<file path="src/rtl/m_ext_sequencer_pkg.sv">
// Shared types for the RV32M sequencer: funct3 encodings, FSM states and
// the signed-overflow operand pair.
package rv32i_types;

  typedef enum logic [2:0] {
    M_MUL    = 3'b000,
    M_MULH   = 3'b001,
    M_MULHSU = 3'b010,
    M_MULHU  = 3'b011,
    M_DIV    = 3'b100,
    M_DIVU   = 3'b101,
    M_REM    = 3'b110,
    M_REMU   = 3'b111
  } m_funct3_t;

  typedef enum logic [2:0] {
    S_IDLE,
    S_MUL_WAIT,
    S_DIV_WAIT,
    S_RESP,
    S_ABORT
  } m_seq_state_t;

  localparam logic [31:0] M_OVF_DIVIDEND = 32'h8000_0000;
  localparam logic [31:0] M_OVF_DIVISOR  = 32'hFFFF_FFFF;

endpackage

</file>
<file path="src/rtl/m_ext_sequencer_div_special.sv">
// Combinational detection of divide-by-zero and signed overflow, with the
// architecturally defined quotient/remainder for each case.
module m_ext_div_special
  import rv32i_types::*;
#(
  parameter int unsigned XLEN = 32
) (
  input  logic [XLEN-1:0] a,
  input  logic [XLEN-1:0] b,
  input  logic            signed_op,
  output logic            is_special,
  output logic [XLEN-1:0] quot,
  output logic [XLEN-1:0] rem
);

  logic div_zero;
  logic overflow;

  always_comb begin
    div_zero   = (b == '0);
    overflow   = signed_op && (a == XLEN'(M_OVF_DIVIDEND)) && (b == XLEN'(M_OVF_DIVISOR));
    is_special = div_zero || overflow;
    quot       = '0;
    rem        = '0;
    if (div_zero) begin
      quot = '1;
      rem  = a;
    end else if (overflow) begin
      quot = a;
      rem  = '0;
    end
  end

endmodule

</file>
<file path="src/rtl/m_ext_sequencer.sv">
// RV32M sequencer: drives a fixed-latency multiplier and a start/done divider.
// Optional single-entry divider result reuse: define M_EXT_DIV_REUSE_EN.
module m_ext_sequencer
  import rv32i_types::*;
#(
  parameter int unsigned MUL_LATENCY = 4,
  parameter int unsigned XLEN        = 32
) (
  input  logic              clk,
  input  logic              rst,
  input  logic              flush,
  input  logic              req_valid,
  input  logic [2:0]        req_funct3,
  input  logic [XLEN-1:0]   req_rs1,
  input  logic [XLEN-1:0]   req_rs2,
  output logic              req_ready,
  output logic              mul_start,
  output logic [XLEN-1:0]   mul_a,
  output logic [XLEN-1:0]   mul_b,
  output logic              mul_a_signed,
  output logic              mul_b_signed,
  input  logic [2*XLEN-1:0] mul_product,
  output logic              div_start,
  output logic [XLEN-1:0]   div_a,
  output logic [XLEN-1:0]   div_b,
  output logic              div_signed,
  input  logic              div_done,
  input  logic [XLEN-1:0]   div_quot,
  input  logic [XLEN-1:0]   div_rem,
  output logic              resp_valid,
  output logic [XLEN-1:0]   resp_data
);

  m_seq_state_t    state, state_n;
  logic [3:0]      count;
  m_funct3_t       funct3_q;
  logic [XLEN-1:0] result_q;
  logic [XLEN-1:0] resp_data_q;
  logic            ready_q;
  logic            div_first;

  logic            accept;
  logic            req_div_signed;
  logic            sp_is_special;
  logic [XLEN-1:0] sp_quot, sp_rem, sp_res;
  logic            reuse_hit;
  logic [XLEN-1:0] reuse_res;

  assign accept         = req_valid && ready_q && !flush;
  assign req_div_signed = req_funct3[2] && !req_funct3[0];
  assign sp_res         = req_funct3[1] ? sp_rem : sp_quot;

  m_ext_div_special #(.XLEN(XLEN)) u_special (
    .a          (req_rs1),
    .b          (req_rs2),
    .signed_op  (req_div_signed),
    .is_special (sp_is_special),
    .quot       (sp_quot),
    .rem        (sp_rem)
  );

`ifdef M_EXT_DIV_REUSE_EN
  logic [XLEN-1:0] reuse_rs1, reuse_rs2, reuse_quot, reuse_rem;
  logic            reuse_signed, reuse_valid;

  assign reuse_hit = reuse_valid && (req_rs1 == reuse_rs1) && (req_rs2 == reuse_rs2)
                     && (req_div_signed == reuse_signed);
  assign reuse_res = req_funct3[1] ? reuse_rem : reuse_quot;

  always_ff @(posedge clk or negedge rst) begin
    if (!rst) begin
      reuse_rs1    <= '0;
      reuse_rs2    <= '0;
      reuse_quot   <= '0;
      reuse_rem    <= '0;
      reuse_signed <= 1'b0;
      reuse_valid  <= 1'b0;
    end else if (flush || (state == S_ABORT && div_done)) begin
      reuse_valid <= 1'b0;
    end else if (state == S_DIV_WAIT && state_n == S_RESP) begin
      reuse_rs1    <= div_a;
      reuse_rs2    <= div_b;
      reuse_signed <= div_signed;
      reuse_quot   <= div_quot;
      reuse_rem    <= div_rem;
      reuse_valid  <= 1'b1;
    end
  end
`else
  assign reuse_hit = 1'b0;
  assign reuse_res = '0;
`endif

  always_ff @(posedge clk or negedge rst) begin
    if (!rst) state <= S_IDLE;
    else      state <= state_n;
  end

  always_comb begin
    state_n = state;
    case (state)
      S_IDLE:
        if (accept) begin
          if (!req_funct3[2])                 state_n = S_MUL_WAIT;
          else if (sp_is_special || reuse_hit) state_n = S_RESP;
          else                                 state_n = S_DIV_WAIT;
        end
      S_MUL_WAIT:
        if (flush)                                 state_n = S_IDLE;
        else if (count == 4'(MUL_LATENCY - 1))     state_n = S_RESP;
      // A done pulse in the same cycle as the start pulse belongs to a prior op.
      S_DIV_WAIT:
        if (flush)                          state_n = S_ABORT;
        else if (div_done && !div_first)    state_n = S_RESP;
      S_RESP:  state_n = S_IDLE;
      S_ABORT: if (div_done) state_n = S_IDLE;
      default: state_n = S_IDLE;
    endcase
  end

  assign req_ready  = ready_q;
  assign mul_start  = (state == S_MUL_WAIT) && (count == '0);
  assign div_start  = (state == S_DIV_WAIT) && div_first;
  assign resp_valid = (state == S_RESP) && !flush;
  // resp_data only advances on a delivered response; a flushed RESP keeps the old value.
  assign resp_data  = resp_valid ? result_q : resp_data_q;

  always_ff @(posedge clk or negedge rst) begin
    if (!rst) begin
      count        <= '0;
      funct3_q     <= M_MUL;
      result_q     <= '0;
      resp_data_q  <= '0;
      ready_q      <= 1'b0;
      div_first    <= 1'b0;
      mul_a        <= '0;
      mul_b        <= '0;
      mul_a_signed <= 1'b0;
      mul_b_signed <= 1'b0;
      div_a        <= '0;
      div_b        <= '0;
      div_signed   <= 1'b0;
    end else begin
      ready_q   <= (state_n == S_IDLE);
      count     <= (state == S_MUL_WAIT && state_n == S_MUL_WAIT) ? count + 4'd1 : '0;
      div_first <= (state == S_IDLE && state_n == S_DIV_WAIT);

      if (state == S_IDLE && accept) begin
        funct3_q     <= m_funct3_t'(req_funct3);
        mul_a        <= req_rs1;
        mul_b        <= req_rs2;
        mul_a_signed <= (req_funct3 == M_MULH) || (req_funct3 == M_MULHSU);
        mul_b_signed <= (req_funct3 == M_MULH);
        div_a        <= req_rs1;
        div_b        <= req_rs2;
        div_signed   <= req_div_signed;
      end

      if (state == S_IDLE && state_n == S_RESP)
        result_q <= sp_is_special ? sp_res : reuse_res;
      else if (state == S_MUL_WAIT && state_n == S_RESP)
        result_q <= (funct3_q == M_MUL) ? mul_product[XLEN-1:0] : mul_product[2*XLEN-1:XLEN];
      else if (state == S_DIV_WAIT && state_n == S_RESP)
        result_q <= funct3_q[1] ? div_rem : div_quot;

      if (state == S_RESP && !flush)
        resp_data_q <= result_q;
    end
  end

endmodule

</file>
<file path="config.mk">
export PLATFORM = ihp-sg13g2
export DESIGN_NAME = m_ext_sequencer
export DESIGN_NICKNAME = d
export VERILOG_FILES = /design/src/rtl/m_ext_sequencer_pkg.sv /design/src/rtl/m_ext_sequencer_div_special.sv /design/src/rtl/m_ext_sequencer.sv
export SDC_FILE = /design/constraint.sdc
export NUM_CORES = 1
export LEC_CHECK = 0
export ABC_AREA = 1
export BUFFER_PORTS_ARGS = -buffer_cell sg13g2_buf_2
export CAP_MARGIN = 20
export CORE_ASPECT_RATIO = 1.25
export CORE_MARGIN = 20
export CORE_UTILIZATION = 45
export CTS_CLUSTER_DIAMETER = 40
export DETAILED_ROUTE_END_ITERATION = 7
export PLACE_DENSITY = 0.81
export SYNTH_ARGS = -nofsm -noshare
export SYNTH_HDL_FRONTEND = slang
export SYNTH_HIERARCHICAL = 1
export SYNTH_SLANG_ARGS = --single-unit
</file>
<file path="constraint.sdc">
create_clock -name clk -period 2 [get_ports clk]
set_input_delay 0 -clock clk [delete_from_list [all_inputs] [get_ports clk]]
set_output_delay 0 -clock clk [all_outputs]
set_load 0.01 [all_outputs]
</file>
Word level (Yosys, flattened, before mapping)
Index checks and enable logic that the tools add are counted.

Bits in registers: 143. Input bits: 200. Output and inout port bits: 167. Logic and storage cells: 72.

Add/sub/neg operators: 1. Equal/unequal tests: 12. Mux-type cells: 21. Reductions and logical operators: 26.

Operator list (count): $mux W32 (11); $eq A32 B32 Y1 const B (2); $logic_not A32 Y1 (1); $mux W3 (6); $eq A3 B2 Y1 const B (5); $logic_and A1 B1 Y1 (15); $pmux W3 S4 (1); $eq A3 B1 Y1 const B (3); $logic_not A3 Y1 (3); $add A4 B1 Y4 const B (1); $eq A4 B2 Y1 const B (1); $logic_not A4 Y1 (1); $mux W4 (1); $eq A3 B3 Y1 const B (1); $logic_not A1 Y1 (3); $reduce_bool A3 Y1 (1); $logic_or A1 B1 Y1 (2); $mux W2 (1); $mux W1 (1).

Depth between registers and ports, before layout
Gate-level depths: netlist of the first run.

Word-level depth: 14. Gate-level depth with buffers: 18. Depth with buffers taken out: 15.

Hierarchy
The synthesis of the first run kept the hierarchy.

Modules (own cells, without submodules): m_ext_sequencer (instances 1, cells each 986, area an instance 14974.2 µm², sequential area each 7005.4 µm²); m_ext_div_special (instances 1, cells each 150, area an instance 1413.4 µm², sequential area each 0.0 µm²).

Worst setup path before layout of the first run
OpenSTA, ideal clock, no wires.

Path type: input-to-reg. Start point: in req_funct3[2]. End point: reg result_q[0]. Setup time: 118 ps. Arrival time: 1248 ps. Required time: 1882 ps. Setup slack: 634 ps. Stages: 18. Buffers on the path: 3. Cells stage by stage: inv_1 nor2_1 nand2_1 nor2_1 nand2_1 nor2_1 nor2b_1 nand2_1 nand2_1 buf_1 nand2b_1 nand3_1 nand3_1 buf_2 nand2_2 buf_8 nand2_2 nor2b_2.

Word-level cells in the longest chain between the ends: 12. Elaborated cells on any way between the ends: 19. Classes of those cells: 1 x eq/ne; 10 x mux; 8 x reduce/logical.

RTL lines: from (decl) (RTL line m_ext_sequencer.sv:13) `input logic [2:0] req_funct3,`; $logic_and A1 B1 Y1 (*) (RTL line m_ext_sequencer.sv:50) `assign req_div_signed = req_funct3[2] && !req_funct3[0];`; net req_div_signed (RTL line m_ext_sequencer.sv:43) `logic req_div_signed;`; $logic_and A1 B1 Y1 (*) (2 in a row) (RTL line m_ext_sequencer_div_special.sv:21) `overflow = signed_op && (a == XLEN'(M_OVF_DIVIDEND)) && (b == XLEN'(M_OVF_DIVISOR));`; $logic_or A1 B1 Y1 (*) (RTL line m_ext_sequencer_div_special.sv:22) `is_special = div_zero || overflow;`; net sp_is_special (RTL line m_ext_sequencer.sv:44) `logic sp_is_special;`; $mux W1 (RTL line m_ext_sequencer.sv:105) `else if (sp_is_special || reuse_hit) state_n = S_RESP;`; $mux W2 (RTL line m_ext_sequencer.sv:104) `if (!req_funct3[2]) state_n = S_MUL_WAIT;`; $mux W3 (RTL line m_ext_sequencer.sv:103) `if (accept) begin`; $pmux W3 S4 (RTL line m_ext_sequencer.sv:101) `case (state)`; $eq A3 B2 Y1 (RTL line m_ext_sequencer.sv:159, m_ext_sequencer.sv:161, m_ext_sequencer.sv:163); $logic_and A1 B1 Y1 (RTL line m_ext_sequencer.sv:161) `else if (state == S_MUL_WAIT && state_n == S_RESP)`; $mux W32 (RTL line m_ext_sequencer.sv:161); $mux W32 (RTL line m_ext_sequencer.sv:159) `if (state == S_IDLE && state_n == S_RESP)`; to (signal assigned) (RTL line m_ext_sequencer.sv:160) `result_q <= sp_is_special ? sp_res : reuse_res;`; to (signal assigned) (RTL line m_ext_sequencer.sv:162) `result_q <= (funct3_q == M_MUL) ? mul_product[XLEN-1:0] : mul_product[2*XLEN-1:XLEN];`; to (signal assigned) (RTL line m_ext_sequencer.sv:164) `result_q <= funct3_q[1] ? div_rem : div_quot;`; to (decl) (RTL line m_ext_sequencer.sv:37) `logic [XLEN-1:0] result_q;`.

The timed path passes the listed nets; every way through them passes the cells marked *. A chain may end at the register's enable or synchronous reset.

Final worst setup path of the first run
Start point: in req_rs2[31]. End point: reg result_q[10].

Elaborated cells on any way between the ends: 20. Classes of those cells: 2 x eq/ne; 11 x mux; 7 x reduce/logical.

RTL lines: from (decl) (RTL line m_ext_sequencer.sv:15) `input logic [XLEN-1:0] req_rs2,`; $logic_not A32 Y1 (RTL line m_ext_sequencer_div_special.sv:20) `div_zero = (b == '0);`; $mux W32 (RTL line m_ext_sequencer_div_special.sv:25) `if (div_zero) begin`; net sp_rem[10] (RTL line m_ext_sequencer.sv:45) `logic [XLEN-1:0] sp_quot, sp_rem, sp_res;`; $mux W32 (RTL line m_ext_sequencer.sv:51) `assign sp_res = req_funct3[1] ? sp_rem : sp_quot;`; $mux W32 (RTL line m_ext_sequencer.sv:160); $mux W32 (RTL line m_ext_sequencer.sv:159).

The timed path passes the listed nets, and every way through them passes these cells.

==> results of run 1 <==
[final cells by class]
class                   instances  area share
repair buffers                563      0.2462
multi-input cells             772      0.3493
inverters                      56     0.01418
clock buffers                  49     0.06833
clock inverters                15    0.003709
flip-flops and latches        143      0.3182
[logic make-up (layout without fill, tap and decap cells)]
logic type | Yosys count | in the layout | share of synthesized area
AND/OR/NAND/NOR | 633 | 633 | 0.3546
buffers and inverters | 221 | 683 | 0.1033
flip-flops | 143 | 143 | 0.4275
AO/OA/AOI/OAI | 71 | 71 | 0.03953
multiplexers | 67 | 67 | 0.07418
XOR/XNOR | 1 | 1 | 0.0008857
[final timing paths]
| check | from | end | slack, ns | depth (start not counted) |
|---|---|---|---|---|
| setup / recovery | req_rs2[31] | result_q[10] | 0.16 | 15 |
| hold / removal | div_quot[8] | result_q[8] | 0.05 | 6 |
| setup reg to reg | state[2] | result_q[21] | 0.30 | 10 |
| hold reg to reg | count[0] | count[0] | 0.27 | 1 |
| max in group asynchronous | rst | mul_a[19] | 1.00 | 6 |
| min in group asynchronous | rst | resp_data_q[20] | 0.24 | 2 |
[placed cells by master, fill, tap and decap left out]
cell / Yosys / final
sg13g2_nand3b_1: 1 / 1
sg13g2_inv_4: 1 / 1
sg13g2_nor2_1: 70 / 70
sg13g2_nor2_2: 11 / 11
sg13g2_dfrbpq_1: 143 / 143
sg13g2_buf_8: 8 / 34
sg13g2_a21oi_1: 1 / 1
sg13g2_nor4_1: 1 / 1
sg13g2_nand4_1: 34 / 34
sg13g2_inv_1: 54 / 69
sg13g2_mux2_1: 67 / 67
sg13g2_nor3_2: 2 / 2
sg13g2_inv_2: 1 / 1
sg13g2_buf_2: 9 / 371
sg13g2_dlygate4sd3_1: 0 / 71
sg13g2_nor2b_2: 50 / 50
sg13g2_nor4_2: 8 / 8
sg13g2_a21o_1: 1 / 1
sg13g2_o21ai_1: 69 / 69
sg13g2_nand2_1: 139 / 139
sg13g2_nand2b_1: 95 / 95
sg13g2_nor3_1: 5 / 5
sg13g2_xor2_1: 1 / 1
sg13g2_nand3_1: 73 / 73
sg13g2_buf_1: 143 / 120
sg13g2_buf_16: 0 / 16
sg13g2_nand2_2: 35 / 35
sg13g2_nor2b_1: 109 / 109
[routing by layer]
layer	routed length [um]	share of wire	GRT usage	up-vias
Metal1	-	-	-	4577
Metal2	24230	0.52	0.2872	4199
Metal3	20300	0.43	0.1722	306
Metal4	2410	0.051	0.008299	3
Metal5	8	0.00017	0	-
[what timing repair did]
action,in CTS,in global routing
hold buffers,71,0
endpoints found under the hold margin,85,0
resized for setup,0,1
setup endpoints to repair,0,2
[tightest hold or removal path, stage by stage]
cell,delay (ns)
sg13g2_buf_2,0.05
sg13g2_o21ai_1,0.07
sg13g2_nand2_1,0.05
sg13g2_nand3_1,0.07
sg13g2_nor2b_1,0.09
sg13g2_nor2b_2,0.04
[stage by stage]
stage	util	power (mW)	hold slack (ns)	area [um^2]	worst slack (ns)
floorplan	-	8.700	0.09701	16390	0.6344
global placement	0.5438	10.48	0.2025	19270	0.2072
detailed placement	0.5438	10.61	0.2070	19270	0.1770
CTS	0.6213	14.17	0.02375	22010	0.1956
global route	0.6214	14.83	0.02877	22010	0.01033
finish	0.6214	14.21	0.04621	22010	0.1617
[sequential cells by signal, indices dropped and copies added (netlist names)]
name and flops:
req_ready 1, result_q 32, count 4, mul_b 32
mul_a_signed 1, resp_data_q 32, mul_a 32, div_first 1
funct3_q 3, mul_b_signed 1, state 3, div_signed 1
[power by group through the flow]
stage | registers (mW) | clock network, mW | logic, mW
detailed placement | 6.08 | 0 | 4.53
finish | 6.09 | 3.45 | 4.67
global route | 6.18 | 3.60 | 5.05
global placement | 6.05 | 0 | 4.43
CTS | 6.07 | 3.46 | 4.63
floorplan | 6.07 | 0 | 2.63
==> summary.json, run 1 <==
{
  "outcome": {"value": "finished with violations"},
  "failed_checks": {"value": "fanout limit"},
  "final-seq-area": {"value": 7005, "unit": "um^2"},
  "cts_buffers": {"value": 49},
  "p_switching": {"value": 3.962, "unit": "mW"},
  "yosys.area.top_type": {"value": "sg13g2_dfrbpq_1"},
  "layout-area-overhead-vs-synth": {"value": 34.32, "unit": "%"},
  "non_filler_instance_count_after_layout": {"value": 1598},
  "boundaryPins": {"value": 367},
  "route.vias.total": {"value": 9085},
  "final_layout_size_suffix_gt1_frac": {"value": 0.3310},
  "cp.buffers_inverters": {"value": 5},
  "p_comb_frac": {"value": 0.329},
  "netlist_top_cells_count": {"value": "sg13g2_buf_1, sg13g2_dfrbpq_1, sg13g2_nand2_1"},
  "worst-slew-pin-transition": {"value": 0.3576, "unit": "ns"},
  "timing.fmax": {"value": 0.5440, "unit": "GHz"},
  "ctsLongestPathBuffers": {"value": 3},
  "drt-wirelength-per-cell": {"value": 29.38, "unit": "um"},
  "core.rowCount": {"value": 55},
  "share_clk_of_total_power": {"value": 0.243},
  "shortest_clock_period_the_worst_path_allows_after_layout": {"value": 1.838, "unit": "ns"},
  "multi_input_gate_area": {"value": 7689, "unit": "um^2"},
  "largest_cells_by_area_after_synthesis": {"value": "sg13g2_dfrbpq_1, sg13g2_mux2_1, sg13g2_buf_1"},
  "crit_path_end_kind": {"value": "flip-flop"},
  "crit_path_max_fanout": {"value": 8},
  "clock-sinks": {"value": 143},
  "tapcell.inserted": {"value": 0},
  "clk_latency_worst_skew_pair": {"value": 0.37, "unit": "ns"},
  "fillCellCount": {"value": 1778},
  "cp_slowest_cell": {"value": "sg13g2_dlygate4sd3_1"},
  "final_hold_viol_count": {"value": 0},
  "clock_tree.root_cell": {"value": "sg13g2_buf_8"},
  "io_buffers": {"value": 366},
  "ys_ff_latch": {"value": 143},
  "cells_traversed_along_the_worst_timing_path": {"value": "dlygate4sd3_1, buf_2, nor4_2, nand2_1, nor2_2, nand2_2, buf_1, buf_1, buf_1, nor2b_2, nand2b_1, nand4_1, nand3_1, nor2b_1, nor2b_2"},
  "cp_top_family": {"value": "buffers and inverters"},
  "synth-main-ff-cell": {"value": "sg13g2_dfrbpq_1"},
  "final_weighted_congestion_in_routability_driven_placement": {"value": 0.6195},
  "synth_nets": {"value": 1336},
  "final_stage_net_count": {"value": 1785},
  "p_leak": {"value": 1025, "unit": "nW"},
  "drv.max_cap_violation_count": {"value": 0},
  "detail_route.drc_violations": {"value": 0},
  "synthesis.area_per_instance": {"value": 14.43, "unit": "um^2"},
  "drt_first_iter_violations": {"value": 668},
  "rsz_0062_raised_after_global_routing": {"value": "false"},
  "worst_ir_drop_vdd": {"value": 10.78, "unit": "mV"},
  "grt_antenna_before_repair": {"value": 0},
  "grt_max_degree": {"value": 17},
  "syn-cell-area": {"value": 16390, "unit": "um^2"},
  "postRouteWirelength": {"value": 46950, "unit": "um"},
  "cts_tree": {"value": "done"},
  "synth_sequential_area_ratio": {"value": 0.4275},
  "syn-instance-count": {"value": 1136},
  "cts_htree_levels": {"value": 5},
  "finClkSkew": {"value": 0.005626, "unit": "ns"},
  "timing.setup.critical_path_class": {"value": "input pin to flip-flop"},
  "vias_in_the_first_global_route": {"value": 9289},
  "global_route.usage.total": {"value": 0.1135},
  "synth.yosys.warnings": {"value": 4},
  "arrival": {"value": 2.09, "unit": "ns"},
  "clkTransAtPathRegs": {"value": 0.03, "unit": "ns"},
  "seq_power_share": {"value": 0.428},
  "drt.antenna.violating_nets": {"value": 0},
  "wire_length_of_the_first_global_routing_pass": {"value": 68730, "unit": "um"},
  "min-delay-path-class": {"value": "input pin to flip-flop"},
  "route.detailed.vias_per_inst": {"value": 5.685},
  "power.share.switching": {"value": 0.2788},
  "height_of_the_die": {"value": 253.4, "unit": "um"},
  "die_width": {"value": 210.7, "unit": "um"},
  "drt_pass1_iterations": {"value": 5},
  "die_area": {"value": 53380, "unit": "um^2"},
  "fanout_violations": {"value": 1},
  "required_time_at_the_endpoint_of_the_critical_path": {"value": 2.26, "unit": "ns"},
  "cell_internal_pwr": {"value": 10.25, "unit": "mW"},
  "critical_path.most_common_cell": {"value": "sg13g2_buf_1"},
  "antennaDiodeCount": {"value": 0},
  "postCtsSetupRepairBufs": {"value": 0},
  "setup-violations-final": {"value": 0},
  "slew-limit-headroom": {"value": 0.8574},
  "timing.critical_path.from_type": {"value": "input pin"},
  "finalMaxSlewViolations": {"value": 0},
  "yosys.area.top_type_share": {"value": 0.4275},
  "placed_cells_incl_taps": {"value": 1463},
  "power.density": {"value": 645.7, "unit": "nW/um^2"},
  "start_util": {"value": 0.4626},
  "core_area": {"value": 35430, "unit": "um^2"},
  "synth.lib_cells_used.distinct": {"value": 27},
  "place_hpwl": {"value": 36450, "unit": "um"},
  "timing.final.crit_share": {"value": 0.9192},
  "timing.setup.tns": {"value": 0, "unit": "ns"},
  "cpPeakStageDelay": {"value": 0.37, "unit": "ns"},
  "grt_overflow_total": {"value": 0}
}
Power figures use the tool's default switching activity.
==> run 2, diff against run 1 <==
--- a/config.mk
+++ b/config.mk
@@ -13,8 +13,7 @@
 export CORE_UTILIZATION = 45
 export CTS_CLUSTER_DIAMETER = 40
 export DETAILED_ROUTE_END_ITERATION = 7
-export PLACE_DENSITY = 0.81
+export PLACE_DENSITY = 0.83
 export SYNTH_ARGS = -nofsm -noshare
 export SYNTH_HDL_FRONTEND = slang
-export SYNTH_HIERARCHICAL = 1
 export SYNTH_SLANG_ARGS = --single-unit
==> run 2 against run 1 <==
Against the previous run:
- the flow still finishes with violations (fanout limit)
- design area shrank 7.9%
- count of clock-buffer cells in the layout unchanged
- sequential share of layout area is 2.7 points higher
- largest cell class is now flip-flops and latches
- worst hold slack improved by 0.0097 ns
- register-to-register slack improved by 0.02 ns
- global-route usage rose by 0.75 points
- maximum frequency grew 3.3%
- total power is 4.0% lower
==> summary.json, run 2 <==
{
  "outcome": {"value": "finished with violations"},
  "failed_checks": {"value": "fanout limit"},
  "synthesis.area_per_instance": {"value": 15.85, "unit": "um^2", "change": "+9.9%"},
  "height_of_the_die": {"value": 239.3, "unit": "um", "change": "-5.6%"},
  "min_from": {"value": "mul_product[17]"},
  "timing.final.crit_share": {"value": 0.8901, "change": "-0.02904"},
  "ys_ff_latch": {"value": 143, "change": "unchanged"},
  "yosys.area.top_type": {"value": "sg13g2_dfrbpq_1"},
  "io_buffers": {"value": 366, "change": "unchanged"},
  "cts_htree_levels": {"value": 5, "change": "unchanged"},
  "crit_path_max_fanout": {"value": 8, "change": "unchanged"},
  "final_stage_net_count": {"value": 1577, "change": "-12%"},
  "die_width": {"value": 199.4, "unit": "um", "change": "-5.4%"},
  "final_layout_size_suffix_gt1_frac": {"value": 0.3216, "change": "-0.009456"},
  "timing.setup.tns": {"value": 0, "unit": "ns", "change": "unchanged"},
  "cts-hold-fix-buffers": {"value": 74, "change": "+4.2%"},
  "finClkSkew": {"value": 0.003796, "unit": "ns", "change": "-0.001830 ns"},
  "netlist_top_cells_count": {"value": "sg13g2_nand2_1, sg13g2_dfrbpq_1, sg13g2_o21ai_1"},
  "boundaryPins": {"value": 367, "change": "unchanged"},
  "worst_ir_drop_vdd": {"value": 20.44, "unit": "mV", "change": "+90%"},
  "regToRegStartpoint": {"value": "state[2]"},
  "fanout_violations": {"value": 1, "change": "unchanged"},
  "rsz_0062_raised_after_global_routing": {"value": "false"},
  "largest_cells_by_area_after_synthesis": {"value": "sg13g2_dfrbpq_1, sg13g2_mux2_1, sg13g2_nand2_1"},
  "drt_pass1_iterations": {"value": 4, "change": "-1"},
  "tapcell.inserted": {"value": 0, "change": "unchanged"},
  "postCtsSetupRepairBufs": {"value": 0, "change": "unchanged"},
  "arrival": {"value": 2.02, "unit": "ns", "change": "-0.07 ns"},
  "drt_first_iter_violations": {"value": 590, "change": "-12%"},
  "core_area": {"value": 31230, "unit": "um^2", "change": "-12%"},
  "metal2Wirelength": {"value": 25020, "unit": "um", "change": "+3.3%"},
  "holdWs": {"value": 0.05590, "unit": "ns", "change": "+0.009690 ns"},
  "ctsLongestPathBuffers": {"value": 3, "change": "unchanged"},
  "grt_max_degree": {"value": 17, "change": "unchanged"},
  "worstRegToRegCells": {"value": 11, "change": "+1"},
  "worst_hold_path.num_cells": {"value": 7, "change": "+1"},
  "grt_antenna_before_repair": {"value": 0, "change": "unchanged"},
  "layout-area-overhead-vs-synth": {"value": 41.80, "unit": "%"},
  "route.detailed.vias_per_inst": {"value": 5.888, "change": "+3.6%"},
  "clk_latency_worst_skew_pair": {"value": 0.37, "unit": "ns", "change": "about the same"},
  "total_power": {"value": 13.64, "unit": "mW", "change": "-4.0%"},
  "drt.antenna.violating_nets": {"value": 0, "change": "unchanged"},
  "timing.setup.critical_path_class": {"value": "input pin to flip-flop"},
  "drt-wirelength-per-cell": {"value": 32.07, "unit": "um", "change": "+9.2%"},
  "route.vias.total": {"value": 8185, "change": "-9.9%"},
  "timing.critical_path.from_type": {"value": "input pin"},
  "place_hpwl": {"value": 34830, "unit": "um", "change": "-4.4%"},
  "cts_buffers": {"value": 49, "change": "unchanged"},
  "antennaDiodeCount": {"value": 0, "change": "unchanged"},
  "syn-cell-area": {"value": 14290, "unit": "um^2", "change": "-13%"},
  "synth_nets": {"value": 1102, "change": "-18%"},
  "global_route.usage.total": {"value": 0.1210, "change": "+0.007497"},
  "synth.yosys.warnings": {"value": 1, "change": "-3"},
  "shortest_clock_period_the_worst_path_allows_after_layout": {"value": 1.780, "unit": "ns", "change": "-0.05808 ns"},
  "die_area": {"value": 47710, "unit": "um^2", "change": "-11%"},
  "core.rowCount": {"value": 52, "change": "-5.5%"},
  "post_cts.resized_instances": {"value": 0, "change": "unchanged"},
  "commonest_non_fill_non_tap_cells_in_the_layout": {"value": "sg13g2_buf_2, sg13g2_nand2_1, sg13g2_dfrbpq_1"},
  "worst-slew-pin-transition": {"value": 0.4301, "unit": "ns", "change": "+0.07257 ns"},
  "cts_tree": {"value": "done"},
  "postRouteWirelength": {"value": 44580, "unit": "um", "change": "-5.1%"},
  "detail_route.drc_violations": {"value": 0, "change": "unchanged"},
  "vias_in_the_first_global_route": {"value": 8046, "change": "-13%"},
  "synth.most_common_cell": {"value": "sg13g2_nand2_1"},
  "required_time_at_the_endpoint_of_the_critical_path": {"value": 2.24, "unit": "ns", "change": "-0.02 ns"},
  "final_hold_viol_count": {"value": 0, "change": "unchanged"},
  "synth_sequential_area_ratio": {"value": 0.4901, "change": "+0.06262"},
  "wl_metal4": {"value": 2234, "unit": "um", "change": "-7.3%"},
  "start_util": {"value": 0.4577, "change": "-0.004883"},
  "clock-sinks": {"value": 143, "change": "unchanged"},
  "setup-violations-final": {"value": 0, "change": "unchanged"},
  "clock_tree.root_cell": {"value": "sg13g2_buf_8"},
  "timing.critical_path.from": {"value": "req_rs2[11]"},
  "p_leak": {"value": 868.1, "unit": "nW", "change": "-15%"},
  "clkTransAtPathRegs": {"value": 0.03, "unit": "ns", "change": "about the same"},
  "drv.max_cap_violation_count": {"value": 0, "change": "unchanged"},
  "timing.fmax": {"value": 0.5617, "unit": "GHz", "change": "+3.3%"},
  "synth.lib_cells_used.distinct": {"value": 26, "change": "-3.7%"},
  "grt_overflow_total": {"value": 0, "change": "unchanged"},
  "finalMaxSlewViolations": {"value": 0, "change": "unchanged"},
  "wire_length_on_metal3": {"value": 17320, "unit": "um", "change": "-15%"},
  "wire_length_of_the_first_global_routing_pass": {"value": 63490, "unit": "um", "change": "-7.6%"},
  "syn-instance-count": {"value": 902, "change": "-21%"},
  "slew-limit-headroom": {"value": 0.8284, "change": "-0.02894"},
  "synth-main-ff-cell": {"value": "sg13g2_dfrbpq_1"},
  "crit_path_end_kind": {"value": "flip-flop"},
  "final_weighted_congestion_in_routability_driven_placement": {"value": 0.6221, "change": "+0.42%"},
  "power.density": {"value": 673.1, "unit": "nW/um^2", "change": "+4.3%"},
  "mostFrequentLayoutCell": {"value": "sg13g2_buf_2"},
  "min-delay-path-class": {"value": "input pin to flip-flop"},
  "yosys.area.top_type_share": {"value": 0.4901, "change": "+0.06262"}
}
[run 2: changes by cell type in the layout (fill, tap and decap cells not counted), moves of 26 or more]
cell	delta
sg13g2_nand2_1	+37
sg13g2_o21ai_1	+50
sg13g2_nand2b_1	-48
sg13g2_buf_1	-26
sg13g2_nand2_2	-28
sg13g2_nor2_1	-31
sg13g2_mux2_1	+34
sg13g2_nand4_1	-29
sg13g2_nor2b_1	-106
sg13g2_nor2b_2	-50
[run 2: layout make-up]
type / count / area, um^2
sequential: 143 / 7005
clock inverter: 15 / 81.65
clock buffer: 49 / 1504
inverter: 43 / 255.8
multi-input combinational: 597 / 6080
timing repair buffer: 543 / 5342
fill: 1488 / 10960
[run 2: per-layer routing]
metal / track usage / part of all wire
Metal5: 0 / 0
Metal4: 0.004588 / 0.050
Metal3: 0.1667 / 0.39
Metal2: 0.3302 / 0.56
[run 2: path summary, 6_finish.rpt]
check,end,slack [ns]
worst max-delay path,result_q[20],0.22
worst min-delay path,result_q[17],0.06
worst max register to register,result_q[20],0.32
worst min register to register,count[0],0.29
max in group asynchronous,result_q[25],1.03
min in group asynchronous,result_q[7],0.29
[run 2: through the flow]
step	setup slack, ns	util	instances	instance area [um^2]
after floorplan	0.8794	-	902	14290
after detailed placement	0.3400	0.5596	1252	17470
final	0.2197	0.6490	1390	20270
after global routing	0.08194	0.6490	1390	20270
after global placement	0.3361	0.5596	1252	17470
after CTS	0.3257	0.6490	1390	20270
[run 2: cells by family after synthesis]
kind of cell,after synthesis,synth area share
compound gates,131,0.08314
mux,101,0.1282
flops,143,0.4901
buf+inv,162,0.08454
simple gates,364,0.2130
xor+xnor,1,0.001015
[run 2: critical path: stages]
cell	delay, ns
sg13g2_dlygate4sd3_1	0.36
sg13g2_buf_2	0.09
sg13g2_nand2_1	0.08
sg13g2_nor2_1	0.11
sg13g2_nand2_1	0.07
sg13g2_nor2b_1	0.10
sg13g2_nand2_1	0.10
sg13g2_nor2_1	0.11
sg13g2_nand2_1	0.09
sg13g2_nand3_1	0.07
sg13g2_nand2_2	0.06
sg13g2_nand2_2	0.05
sg13g2_buf_1	0.16
sg13g2_buf_1	0.17
sg13g2_buf_1	0.18
sg13g2_nand3_1	0.11
sg13g2_nand3_1	0.06
sg13g2_nand2_1	0.06
[run 2: report_power, final]
part	switching (mW)	internal (mW)	total [mW]
Clock	1.04	2.39	3.43
Sequential	0.587	5.66	6.25
Combinational	2.00	1.97	3.96
Total	3.62	10.0	13.6
